`src/rtl/vespa_int_ctrl.sv`:
```
// vespa_int_ctrl: prioritised interrupt controller with per-channel edge/level capture
// and a single-outstanding IDLE -> REQ -> SERVICE handshake towards the CPU.
module vespa_int_ctrl #(
    parameter int                 NUM_IRQ   = 4,
    parameter logic [NUM_IRQ-1:0] EDGE_MASK = '1,
    parameter int                 RR_MODE   = 0,
    localparam int                IDX_W     = $clog2(NUM_IRQ)
) (
    input  logic               clk,
    input  logic               rst,
    input  logic [NUM_IRQ-1:0] irq_in,
    input  logic [NUM_IRQ-1:0] irq_mask,
    output logic               int_req,
    output logic [IDX_W-1:0]   int_number,
    input  logic               int_ack_attended,
    input  logic               int_ack_complete,
    output logic [NUM_IRQ-1:0] pending,
    output logic               busy
);
    typedef enum logic [1:0] {IDLE, REQ, SERVICE} state_t;

    localparam logic [IDX_W:0]   NQ  = (IDX_W+1)'(NUM_IRQ);
    localparam logic [NUM_IRQ-1:0] ONE = NUM_IRQ'(1);

    state_t             state_q, state_d;
    logic [NUM_IRQ-1:0] sync1_q, sync2_q, prev_q, pending_q, pending_d;
    logic [NUM_IRQ-1:0] req_vec, clr, rot;
    logic [IDX_W-1:0]   int_number_q, int_number_d, rr_ptr_q, rr_ptr_d;
    logic [IDX_W-1:0]   base, off, winner, next_ptr;
    logic [IDX_W:0]     sum, inc;
    logic               int_req_q, int_req_d, busy_q, busy_d;

    // Rotate the request vector so the search always starts at bit 0, then map back.
    always_comb begin
        req_vec = pending_q & irq_mask;
        base    = (RR_MODE != 0) ? rr_ptr_q : '0;
        rot     = NUM_IRQ'({req_vec, req_vec} >> base);
        off     = '0;
        for (int i = NUM_IRQ - 1; i >= 0; i--)
            if (rot[i]) off = IDX_W'(i);
        sum      = {1'b0, base} + {1'b0, off};
        winner   = (sum >= NQ) ? IDX_W'(sum - NQ) : sum[IDX_W-1:0];
        inc      = {1'b0, int_number_q} + {{IDX_W{1'b0}}, 1'b1};
        next_ptr = (inc >= NQ) ? '0 : inc[IDX_W-1:0];
    end

    always_comb begin
        state_d      = state_q;
        int_req_d    = int_req_q;
        int_number_d = int_number_q;
        rr_ptr_d     = rr_ptr_q;
        clr          = '0;
        case (state_q)
            IDLE: if (|req_vec) begin
                state_d      = REQ;
                int_req_d    = 1'b1;
                int_number_d = winner;
            end
            REQ: if (int_ack_attended) begin
                state_d   = SERVICE;
                int_req_d = 1'b0;
                clr       = (ONE << int_number_q) & EDGE_MASK;
            end
            SERVICE: if (int_ack_complete) begin
                state_d  = IDLE;
                rr_ptr_d = next_ptr;
            end
            default: state_d = IDLE;
        endcase
        // A fresh edge wins over a same-cycle clear so no event is lost.
        pending_d = (EDGE_MASK & ((pending_q & ~clr) | (sync2_q & ~prev_q))) | (~EDGE_MASK & sync2_q);
        busy_d    = state_d != IDLE;
    end

    always_ff @(posedge clk or negedge rst) begin
        if (!rst) begin
            sync1_q      <= '0;
            sync2_q      <= '0;
            prev_q       <= '0;
            pending_q    <= '0;
            state_q      <= IDLE;
            int_req_q    <= 1'b0;
            int_number_q <= '0;
            rr_ptr_q     <= '0;
            busy_q       <= 1'b0;
        end else begin
            sync1_q      <= irq_in;
            sync2_q      <= sync1_q;
            prev_q       <= sync2_q;
            pending_q    <= pending_d;
            state_q      <= state_d;
            int_req_q    <= int_req_d;
            int_number_q <= int_number_d;
            rr_ptr_q     <= rr_ptr_d;
            busy_q       <= busy_d;
        end
    end

    assign int_req    = int_req_q;
    assign int_number = int_number_q;
    assign pending    = pending_q;
    assign busy       = busy_q;
endmodule

```
`config.mk`:
```
export PLATFORM = asap7
export DESIGN_NAME = vespa_int_ctrl
export DESIGN_NICKNAME = d
export VERILOG_FILES = /design/src/rtl/vespa_int_ctrl.sv
export SDC_FILE = /design/constraint.sdc
export NUM_CORES = 1
export LEC_CHECK = 0
export BUFFER_PORTS_ARGS = -buffer_cell BUFx2_ASAP7_75t_R
export CAP_MARGIN = 20
export CORE_ASPECT_RATIO = 0.75
export CORE_UTILIZATION = 45
export CORNER = BC
export CTS_CLUSTER_SIZE = 8
export DETAILED_ROUTE_END_ITERATION = 8
export HOLD_SLACK_MARGIN = 6.0
export MAX_ROUTING_LAYER = M5
export PLACE_DENSITY_LB_ADDON = 0.25
export SYNTH_ARGS = -nofsm -noshare
export SYNTH_HDL_FRONTEND = slang
export SYNTH_SLANG_ARGS = --single-unit
```
`constraint.sdc`:
```
# times in ps, capacitances in fF
create_clock -name clk -period 270 [get_ports clk]
set_input_delay 13.5 -clock clk [delete_from_list [all_inputs] [get_ports clk]]
set_output_delay 13.5 -clock clk [all_outputs]
set_load 1 [all_outputs]
```
==> results of run 1 <==
-- per-stage QoR --
step | cell area, um^2 | hold WS [ps] | total power, mW | worst slack [ps] | std cells
detailed placement | 15.48 | 14.61 | 0.3221 | 135.7 | 141
finish | 17.38 | 5.494 | 0.3930 | 118.2 | 167
CTS | 17.31 | 6.302 | 0.3928 | 119.6 | 166
floorplan | 13.17 | -3.404 | 0.2808 | 141.1 | 90
global route | 17.38 | 6.265 | 0.4069 | 113.1 | 167
global placement | 15.48 | 14.55 | 0.3192 | 137.8 | 141
-- power by group --
group | internal (mW) | total [mW] | switching (mW)
Sequential | 0.152 | 0.176 | 0.0241
Clock | 0.0173 | 0.0554 | 0.0381
Combinational | 0.0835 | 0.162 | 0.0783
-- synthesized netlist by cell type (all sizes together) --
master     number  area (um^2)
AND2            1      0.08748
AND3            2       0.1750
AO21            3       0.2624
AO22            6       0.8748
AO32            1       0.1166
AOI22           1       0.1458
AOI221          1       0.2041
DFFASRHQN      22        8.340
INV            19       0.9185
NAND2           4       0.3499
NOR2            1      0.08748
OA21            1       0.1021
OR3             6       0.5395
TIEHI           1      0.04374
-- worst paths after layout --
kind / end
max reg2reg: int_number[0]$_DFFE_PN0P_
max: int_number[0]$_DFFE_PN0P_
min in group clk: sync1_q[2]$_DFF_PN0_
max in group asynchronous: sync2_q[2]$_DFF_PN0_
min reg2reg: sync2_q[1]$_DFF_PN0_
min: prev_q[1]$_DFF_PN0_
-- state kept, by name, summed over array words and instances, names as in the netlist --
register and flops:
state_q 2, sync2_q 4, int_req 1, pending 4
busy 1, int_number 2, sync1_q 4, prev_q 4
-- cells in the final DEF, fill, tap and decap left out, drive strengths merged --
| cell type | count |
|---|---|
| BUF | 44 |
| DFFASRHQN | 22 |
| TIEHI | 22 |
| INV | 20 |
| AO22 | 6 |
| OR3 | 6 |
| NAND2 | 4 |
| AO21 | 3 |
| AND3 | 2 |
| NOR2 | 1 |
| AND2 | 1 |
| OA21 | 1 |
| AOI22 | 1 |
| AO32 | 1 |
| AOI221 | 1 |
-- timing repair --
item,CTS,global route
gates resized for setup,0,0
hold buffers,21,1
endpoints found under the hold margin,30,1
-- area by class of cell --
cell class / instances / area, um^2
Timing Repair Buffer: 41 / 2.989
Clock inverter: 1 / 0.07290
Inverter: 19 / 0.9185
Fill cell: 135 / 8.515
Sequential cell: 22 / 8.340
Tie cell: 22 / 0.9623
Tap cell: 32 / 0.9331
Clock buffer: 3 / 0.2187
Multi-Input combinational cell: 27 / 2.945
-- routing by layer --
layer  track usage [%]  vias to the layer above  share of wire, %
M1                   -                      328                 -
M2               11.62                      476                33
M3               11.41                       68                48
M4               3.344                       11                14
M5               1.884                        0               3.7
M6                   -                        0                 0
M7                   -                        -                 0
-- worst reg2reg max path: stages, from the launching register on --
cell and delay [ps]:
DFFASRHQNx1_ASAP7_75t_R 58, AND2x2_ASAP7_75t_R 28, AO32x1_ASAP7_75t_R 27, AOI221x1_ASAP7_75t_R 11, BUFx2_ASAP7_75t_R 15
-- logic make-up (layout without fill, tap and decap cells) --
group	count (synthesis)	after routing	share of synthesized area [%]
AO/OA/AOI/OAI	13	13	13.93
buffers and inverters	19	64	7.500
flip-flops	22	22	68.10
other	1	22	0.3571
AND/OR/NAND/NOR	14	14	10.12
==> impl_summary.txt, run 1 <==
----------------------------------------------------
[Timing]
  Setup clock skew after layout ... 3.704 ps
  Max-slew violation count ... 0
  RSZ-0062 raised after global routing ... false
  TNS Setup ... 0 ps
  Final Hold Fails ... 0
  Number of setup violations in the final report ... 0
  Post-route minimum period ... roughly 150 ps
  Maximum operating frequency ... 6586 MHz
  Final worst-path cycle share ... between 50% and 60%
  Actual slew at the worst max-slew pin ... 67.90 ps
  Slew margin rel. ... between 70% and 80%

[Yosys]
  Post-synthesis cell area ... ~12 um^2
  Number of synthesized register bits ... 22
  Avg Synthesized Cell Area ... ~0.18 um^2
  Post-synth cell types ... 17
  Part of the Yosys area used for sequential elements ... approximately two thirds
  Count of mapped cells out of synthesis ... 69
  Number of warnings reported in the yosys synthesis log ... 1

[Global routing]
  Largest net degree at the start of global routing ... 23
  GRT Total Usage ... between 7 and 8%
  Total grt overflow ... 0
  First-pass GRT wire length ... approximately 370 um
  Vias in the first global route ... 872

[Worst setup path]
  Worst r2r path cells ... 4
  Count of buffering cells on the critical path with inverters included ... 1
  Category of the critical setup timing path ... flip-flop to flip-flop
  Longest individual stage delay on the worst path ... 58 ps
  CP Launch Type ... flip-flop
  Signal arrival time at the worst endpoint ... around 170 ps
  Crit. Startpoint ... state_q[0]$_DFF_PN0_
  Largest delay share family, worst path ... flip-flops
  Max FO, Critical Path ... 5
  Required arrival time at the worst endpoint ... about 300 ps
  Reg2Reg Launch Point ... state_q[0]$_DFF_PN0_
  Instance count on the critical path ... 4
  Register-to-register setup slack ... about 120 ps
  Capturing element type of the critical path ... flip-flop
  Slowest cell on the critical path ... DFFASRHQNx1_ASAP7_75t_R
  Critical Path, Cell by Cell ... AND2x2 > AO32x1 > AOI221x1 > BUFx2

[Die]
  Ports placed on the boundary ... 20
  Area enclosed by the die boundary ... about 52 um^2
  Overall die height ... about 6.5 um
  Core footprint ... between 20 and 30 um^2
  Total number of placement rows ... 16
  Starting density of the core ... 47.30%
  DIE WIDTH ... approximately 8 um

[Clock tree]
  Cts bufs inserted ... 3
  Number of H-tree branching levels ... 1
  Clock-pin slew on the worst setup and hold paths ... 29 ps
  Source-to-sink clock delay at the later pin of the worst-skew pair ... 36 ps
  Post-CTS Setup Bufs ... 0
  Clk root buf ... BUFx2_ASAP7_75t_R
  TritonCTS clock tree ... built
  Clock sink total ... 22
  Max Root-Sink Buffers ... 2

[Finish]
  Layout cell share with drive strength beyond 1 ... between 40% and 50%
  Area growth syn-to-layout ... 41.91%
  Number of nets in the final layout ... 148
  Final core utilization ... around 67%
  Number of inserted diodes ... 0

[Detailed routing]
  WL final ... 219 um
  M2 wire length ... ~73 um
  Routed length on M4 ... 30 um
  Wire length per cell ... between 1 and 1.5 um
  Drc violations ... 0
  Number of detailed-route iterations in the first pass ... 4
  1st-iter DRT viols ... 5
  Via density per instance ... approximately 5.3
  Total number of vias ... around 880
  Routed length on M3 ... 106 um
  Residual antenna-violating net count after detailed routing ... 0

[Power and ir drop]
  Static power due to leakage ... between 7 and 8 nW
  Pwr Density ... between 20000 and 25000 mW/mm^2
  Worst ir drop on vdd ... about 3.8 mV

[Worst hold path]
  Hold Path Class ... input port to async pin

[Run]
  Number of max-cap violations ... 0

[Placement]
  Port buffer count ... 19
  Detailed placer's ending HPWL ... around 150 um
  Last weighted congestion value of the routability-driven placer ... 0.4989

[Run status]
  Outcome ... completed

----------------------------------------------------
(Power assumes the default switching activity.)
==> run 2: changes to the inputs <==
- ABC_AREA: not set -> 1
- clock period: 270 -> 151 ps (I/O delays scaled with it)
==> impl_summary.txt, run 2 <==
----------------------------------------------------
[Run status]
  Outcome ... completed (unchanged)

[Worst setup path]
  Signal arrival time at the worst endpoint ... 169 ps (was 175 ps)
  Reg2Reg Launch Point ... pending[3]$_DFF_PN0_ (was state_q[0]$_DFF_PN0_)
  CP Launch Type ... flip-flop (unchanged)
  Required arrival time at the worst endpoint ... 175 ps (was 293 ps)
  Capture point of the critical path ... int_req$_DFFE_PN0P_ (was int_number[0]$_DFFE_PN0P_)
  Category of the critical setup timing path ... flip-flop to flip-flop (unchanged)
  Register-to-register setup slack ... 6 ps (was 118 ps)
  Crit. Startpoint ... pending[3]$_DFF_PN0_ (was state_q[0]$_DFF_PN0_)
  Worst r2r path cells ... 6 (was 4)
  Capturing element type of the critical path ... flip-flop (unchanged)
  Reg-to-Reg End ... int_req$_DFFE_PN0P_ (was int_number[0]$_DFFE_PN0P_)
  Max FO, Critical Path ... 3 (was 5)

[Clock tree]
  Source-to-sink clock delay at the later pin of the worst-skew pair ... 36 ps (about the same)
  Clock sink total ... 22 (unchanged)
  Cts bufs inserted ... 3 (unchanged)
  Clk root buf ... BUFx2_ASAP7_75t_R (unchanged)
  TritonCTS clock tree ... built (unchanged)
  Clock-pin slew on the worst setup and hold paths ... 28 ps (was 29 ps)
  Max Root-Sink Buffers ... 2 (unchanged)
  Number of H-tree branching levels ... 1 (unchanged)

[Timing]
  Slew margin rel. ... 78.30% (was 78.78%)
  TNS Setup ... 0 ps (unchanged)
  Actual slew at the worst max-slew pin ... 69.44 ps (was 67.90 ps)
  RSZ-0062 raised after global routing ... false (unchanged)
  Maximum operating frequency ... 6876 MHz (was 6586 MHz)
  Final worst-path cycle share ... 96.32% (was 56.23%)
  Setup clock skew after layout ... 3.338 ps (was 3.704 ps)
  Max-slew violation count ... 0 (unchanged)
  Number of setup violations in the final report ... 0 (unchanged)
  Final Hold Fails ... 0 (unchanged)
  Post-route minimum period ... 145.4 ps (was 151.8 ps)

[Finish]
  Non-Filler Instances ... 192 (was 167)
  Non-Filler Cell Area, Final ... 19.41 um^2 (was 17.38 um^2)
  Number of inserted diodes ... 0 (unchanged)
  Area growth syn-to-layout ... 40.99% (was 41.91%)
  Number of nets in the final layout ... 171 (was 148)
  Leading cell type in the layout, fill and taps excluded ... BUFx2_ASAP7_75t_R (unchanged)
  Area of all sequential standard cells ... 8.340 um^2 (unchanged)
  Area of the multi-input gates ... 4.257 um^2 (was 2.945 um^2)
  Commonest cells after routing, fill and taps aside ... BUFx2_ASAP7_75t_R (49), DFFASRHQNx1_ASAP7_75t_R (22), TIEHIx1_ASAP7_75t_R (22) (was BUFx2_ASAP7_75t_R (44), DFFASRHQNx1_ASAP7_75t_R (22), TIEHIx1_ASAP7_75t_R (22))
  Layout cell share with drive strength beyond 1 ... 37.34% (was 43.70%)
  Filler cell count ... 146 (was 135)

[Yosys]
  Primary FF master, synth ... DFFASRHQNx1_ASAP7_75t_R (unchanged)
  Post-synthesis cell area ... 13.76 um^2 (was 12.25 um^2)
  Library cell with the largest summed area after synthesis ... DFFASRHQNx1_ASAP7_75t_R (unchanged)
  Top post-synthesis cells by area ... DFFASRHQNx1_ASAP7_75t_R (61%), OAI21x1_ASAP7_75t_R (7.6%), INVx1_ASAP7_75t_R (6.7%) (was DFFASRHQNx1_ASAP7_75t_R (68%), AO22x2_ASAP7_75t_R (7.1%), INVx1_ASAP7_75t_R (5.0%))
  Avg Synthesized Cell Area ... 0.1600 um^2 (was 0.1775 um^2)
  Part of the Yosys area used for sequential elements ... 60.59% (was 68.10%)
  Most common cell in the netlist ... DFFASRHQNx1_ASAP7_75t_R (unchanged)
  Number of warnings reported in the yosys synthesis log ... 1 (unchanged)
  Post-synth cell types ... 18 (was 17)
  Number of synthesized register bits ... 22 (unchanged)
  Count of mapped cells out of synthesis ... 86 (was 69)
  Area fraction of the dominant cell type after synthesis ... 60.59% (was 68.10%)
  Async S/R FF share, synth ... 100.0% (unchanged)
  Synth top cells by count ... DFFASRHQNx1_ASAP7_75t_R (22), INVx1_ASAP7_75t_R (21), NAND2x1_ASAP7_75t_R (10) (was DFFASRHQNx1_ASAP7_75t_R (22), INVx1_ASAP7_75t_R (14), AO22x2_ASAP7_75t_R (6))

[Detailed routing]
  Total number of vias ... 911 (was 883)
  Routed length on M3 ... 108 um (was 106 um)
  Residual antenna-violating net count after detailed routing ... 0 (unchanged)
  WL final ... 219 um (unchanged)
  1st-iter DRT viols ... 12 (was 5)
  Number of detailed-route iterations in the first pass ... 2 (was 4)
  Routed length on M4 ... 17 um (was 30 um)
  Drc violations ... 0 (unchanged)
  Via density per instance ... 4.745 (was 5.287)
  Wire length per cell ... 1.141 um (was 1.311 um)
  M2 wire length ... 80 um (was 73 um)

[Worst hold path]
  Hold Path Class ... input port to flip-flop (was input port to async pin)
  Hold path cells ... 5

[Die]
  Ports placed on the boundary ... 20 (unchanged)
  Area enclosed by the die boundary ... 56.93 um^2 (was 52.29 um^2)
  Starting density of the core ... 47.46% (was 47.30%)
  DIE WIDTH ... 8.385 um (was 8.023 um)
  Overall die height ... 6.789 um (was 6.517 um)
  Total number of placement rows ... 17 (was 16)
  Core footprint ... 29.00 um^2 (was 25.89 um^2)

[Global routing]
  First-pass GRT wire length ... 379 um (was 374 um)
  Vias in the first global route ... 941 (was 872)
  Largest net degree at the start of global routing ... 23 (unchanged)
  GRT Total Usage ... 7.244% (was 7.495%)
  Total grt overflow ... 0 (unchanged)

[Power and ir drop]
  Pwr Density ... 38400 mW/mm^2 (was 22610 mW/mm^2)
  Static power due to leakage ... 8.919 nW (was 7.299 nW)
  Worst ir drop on vdd ... 8.100 mV (was 3.827 mV)
  Sum of internal, switching and leakage power ... 745.2 uW (was 393.0 uW)

[Placement]
  Port buffer count ... 19 (unchanged)
  Detailed placer's ending HPWL ... 159.8 um (was 153 um)
  Cell total after placement ... 161 (was 141)
  Last weighted congestion value of the routability-driven placer ... 0.5204 (was 0.4989)
  Total cell area at the placement stage ... 17.15 um^2 (was 15.48 um^2)

[Run]
  Number of max-cap violations ... 0 (unchanged)

----------------------------------------------------
run 2: changes by cell type after synthesis, sizes merged, moves of 2 or more:
cell / previous run / this run
AO22: 6 / 0
INV: 19 / 24
NAND3: 0 / 2
AND4: 0 / 4
NAND2: 4 / 12
NOR2: 1 / 6
OR3: 6 / 0
AO21: 3 / 0
OAI21: 0 / 9
run 2: repair_timing:
| action | CTS | global route |
|---|---|---|
| gates resized for setup | 0 | 0 |
| setup buffers | 0 | 0 |
| endpoints found under the hold margin | 36 | 0 |
| hold buffers | 27 | 0 |
run 2: layout make-up:
| class | instances | share of cell area, % |
|---|---|---|
| clock buffer | 3 | 1.127 |
| sequential | 22 | 42.98 |
| inverter | 24 | 5.785 |
| clock inverter | 1 | 0.3757 |
| timing repair buffer | 47 | 17.73 |
| multi-input combinational | 39 | 21.94 |
| tap | 34 | 5.109 |
| tie | 22 | 4.959 |
run 2: critical path, cell delays in order, from the launching register on:
cell                     delay, ps
DFFASRHQNx1_ASAP7_75t_R         49
BUFx3_ASAP7_75t_R               20
OAI22x1_ASAP7_75t_R             11
BUFx2_ASAP7_75t_R               17
OAI21x1_ASAP7_75t_R             13
OAI21x1_ASAP7_75t_R              8
BUFx2_ASAP7_75t_R               14
run 2: how the worst min path moves through the flow:
stage / end / start / slack [ps]
after floorplan: busy$_DFF_PN0_ / rst / -9
after global placement: sync1_q[1]$_DFF_PN0_ / irq_in[1] / 9
after detailed placement: sync1_q[2]$_DFF_PN0_ / irq_in[2] / 9
after CTS: state_q[0]$_DFF_PN0_ / irq_mask[0] / 6
after global routing: busy$_DFF_PN0_ / irq_mask[0] / 6
final: busy$_DFF_PN0_ / irq_mask[0] / 6
run 2: stage by stage:
stage,setup WS (ps),utilization [%],hold WS (ps)
2_1_floorplan,19.10,-,-9.354
3_3_place_gp,17.40,59.13,8.623
3_5_place_dp,14.58,59.13,8.658
4_1_cts,5.988,66.92,6.341
5_1_grt,1.342,66.92,6.297
6_report,5.562,66.92,5.653
run 2: cell families (layout without fill, tap and decap cells):
| kind of cell | after synthesis | count (layout) | synth area share [%] |
|---|---|---|---|
| AND/OR/NAND/NOR | 27 | 27 | 20.34 |
| flip-flops | 22 | 22 | 60.59 |
| buffers and inverters | 24 | 75 | 8.157 |
| AO/OA/AOI/OAI | 12 | 12 | 10.59 |
| other | 1 | 22 | 0.3178 |
run 2: routing by layer:
| layer | part of all wire (%) | GRT usage [%] | up-vias |
|---|---|---|---|
| M7 | 0 | - | - |
| M6 | 0 | - | 0 |
| M5 | 5.5 | 2.696 | 0 |
| M4 | 7.8 | 2.767 | 13 |
| M3 | 49 | 11.97 | 35 |
| M2 | 37 | 9.801 | 484 |
| M1 | - | - | 379 |
run 2: where the power goes:
| group | total, mW | internal (mW) | switching, mW | leakage [nW] |
|---|---|---|---|---|
| Clock | 0.100 | 0.0310 | 0.0693 | 0.179 |
| Combinational | 0.319 | 0.143 | 0.176 | 6.09 |
| Sequential | 0.326 | 0.268 | 0.0577 | 2.65 |
| Total | 0.745 | 0.442 | 0.303 | 8.92 |
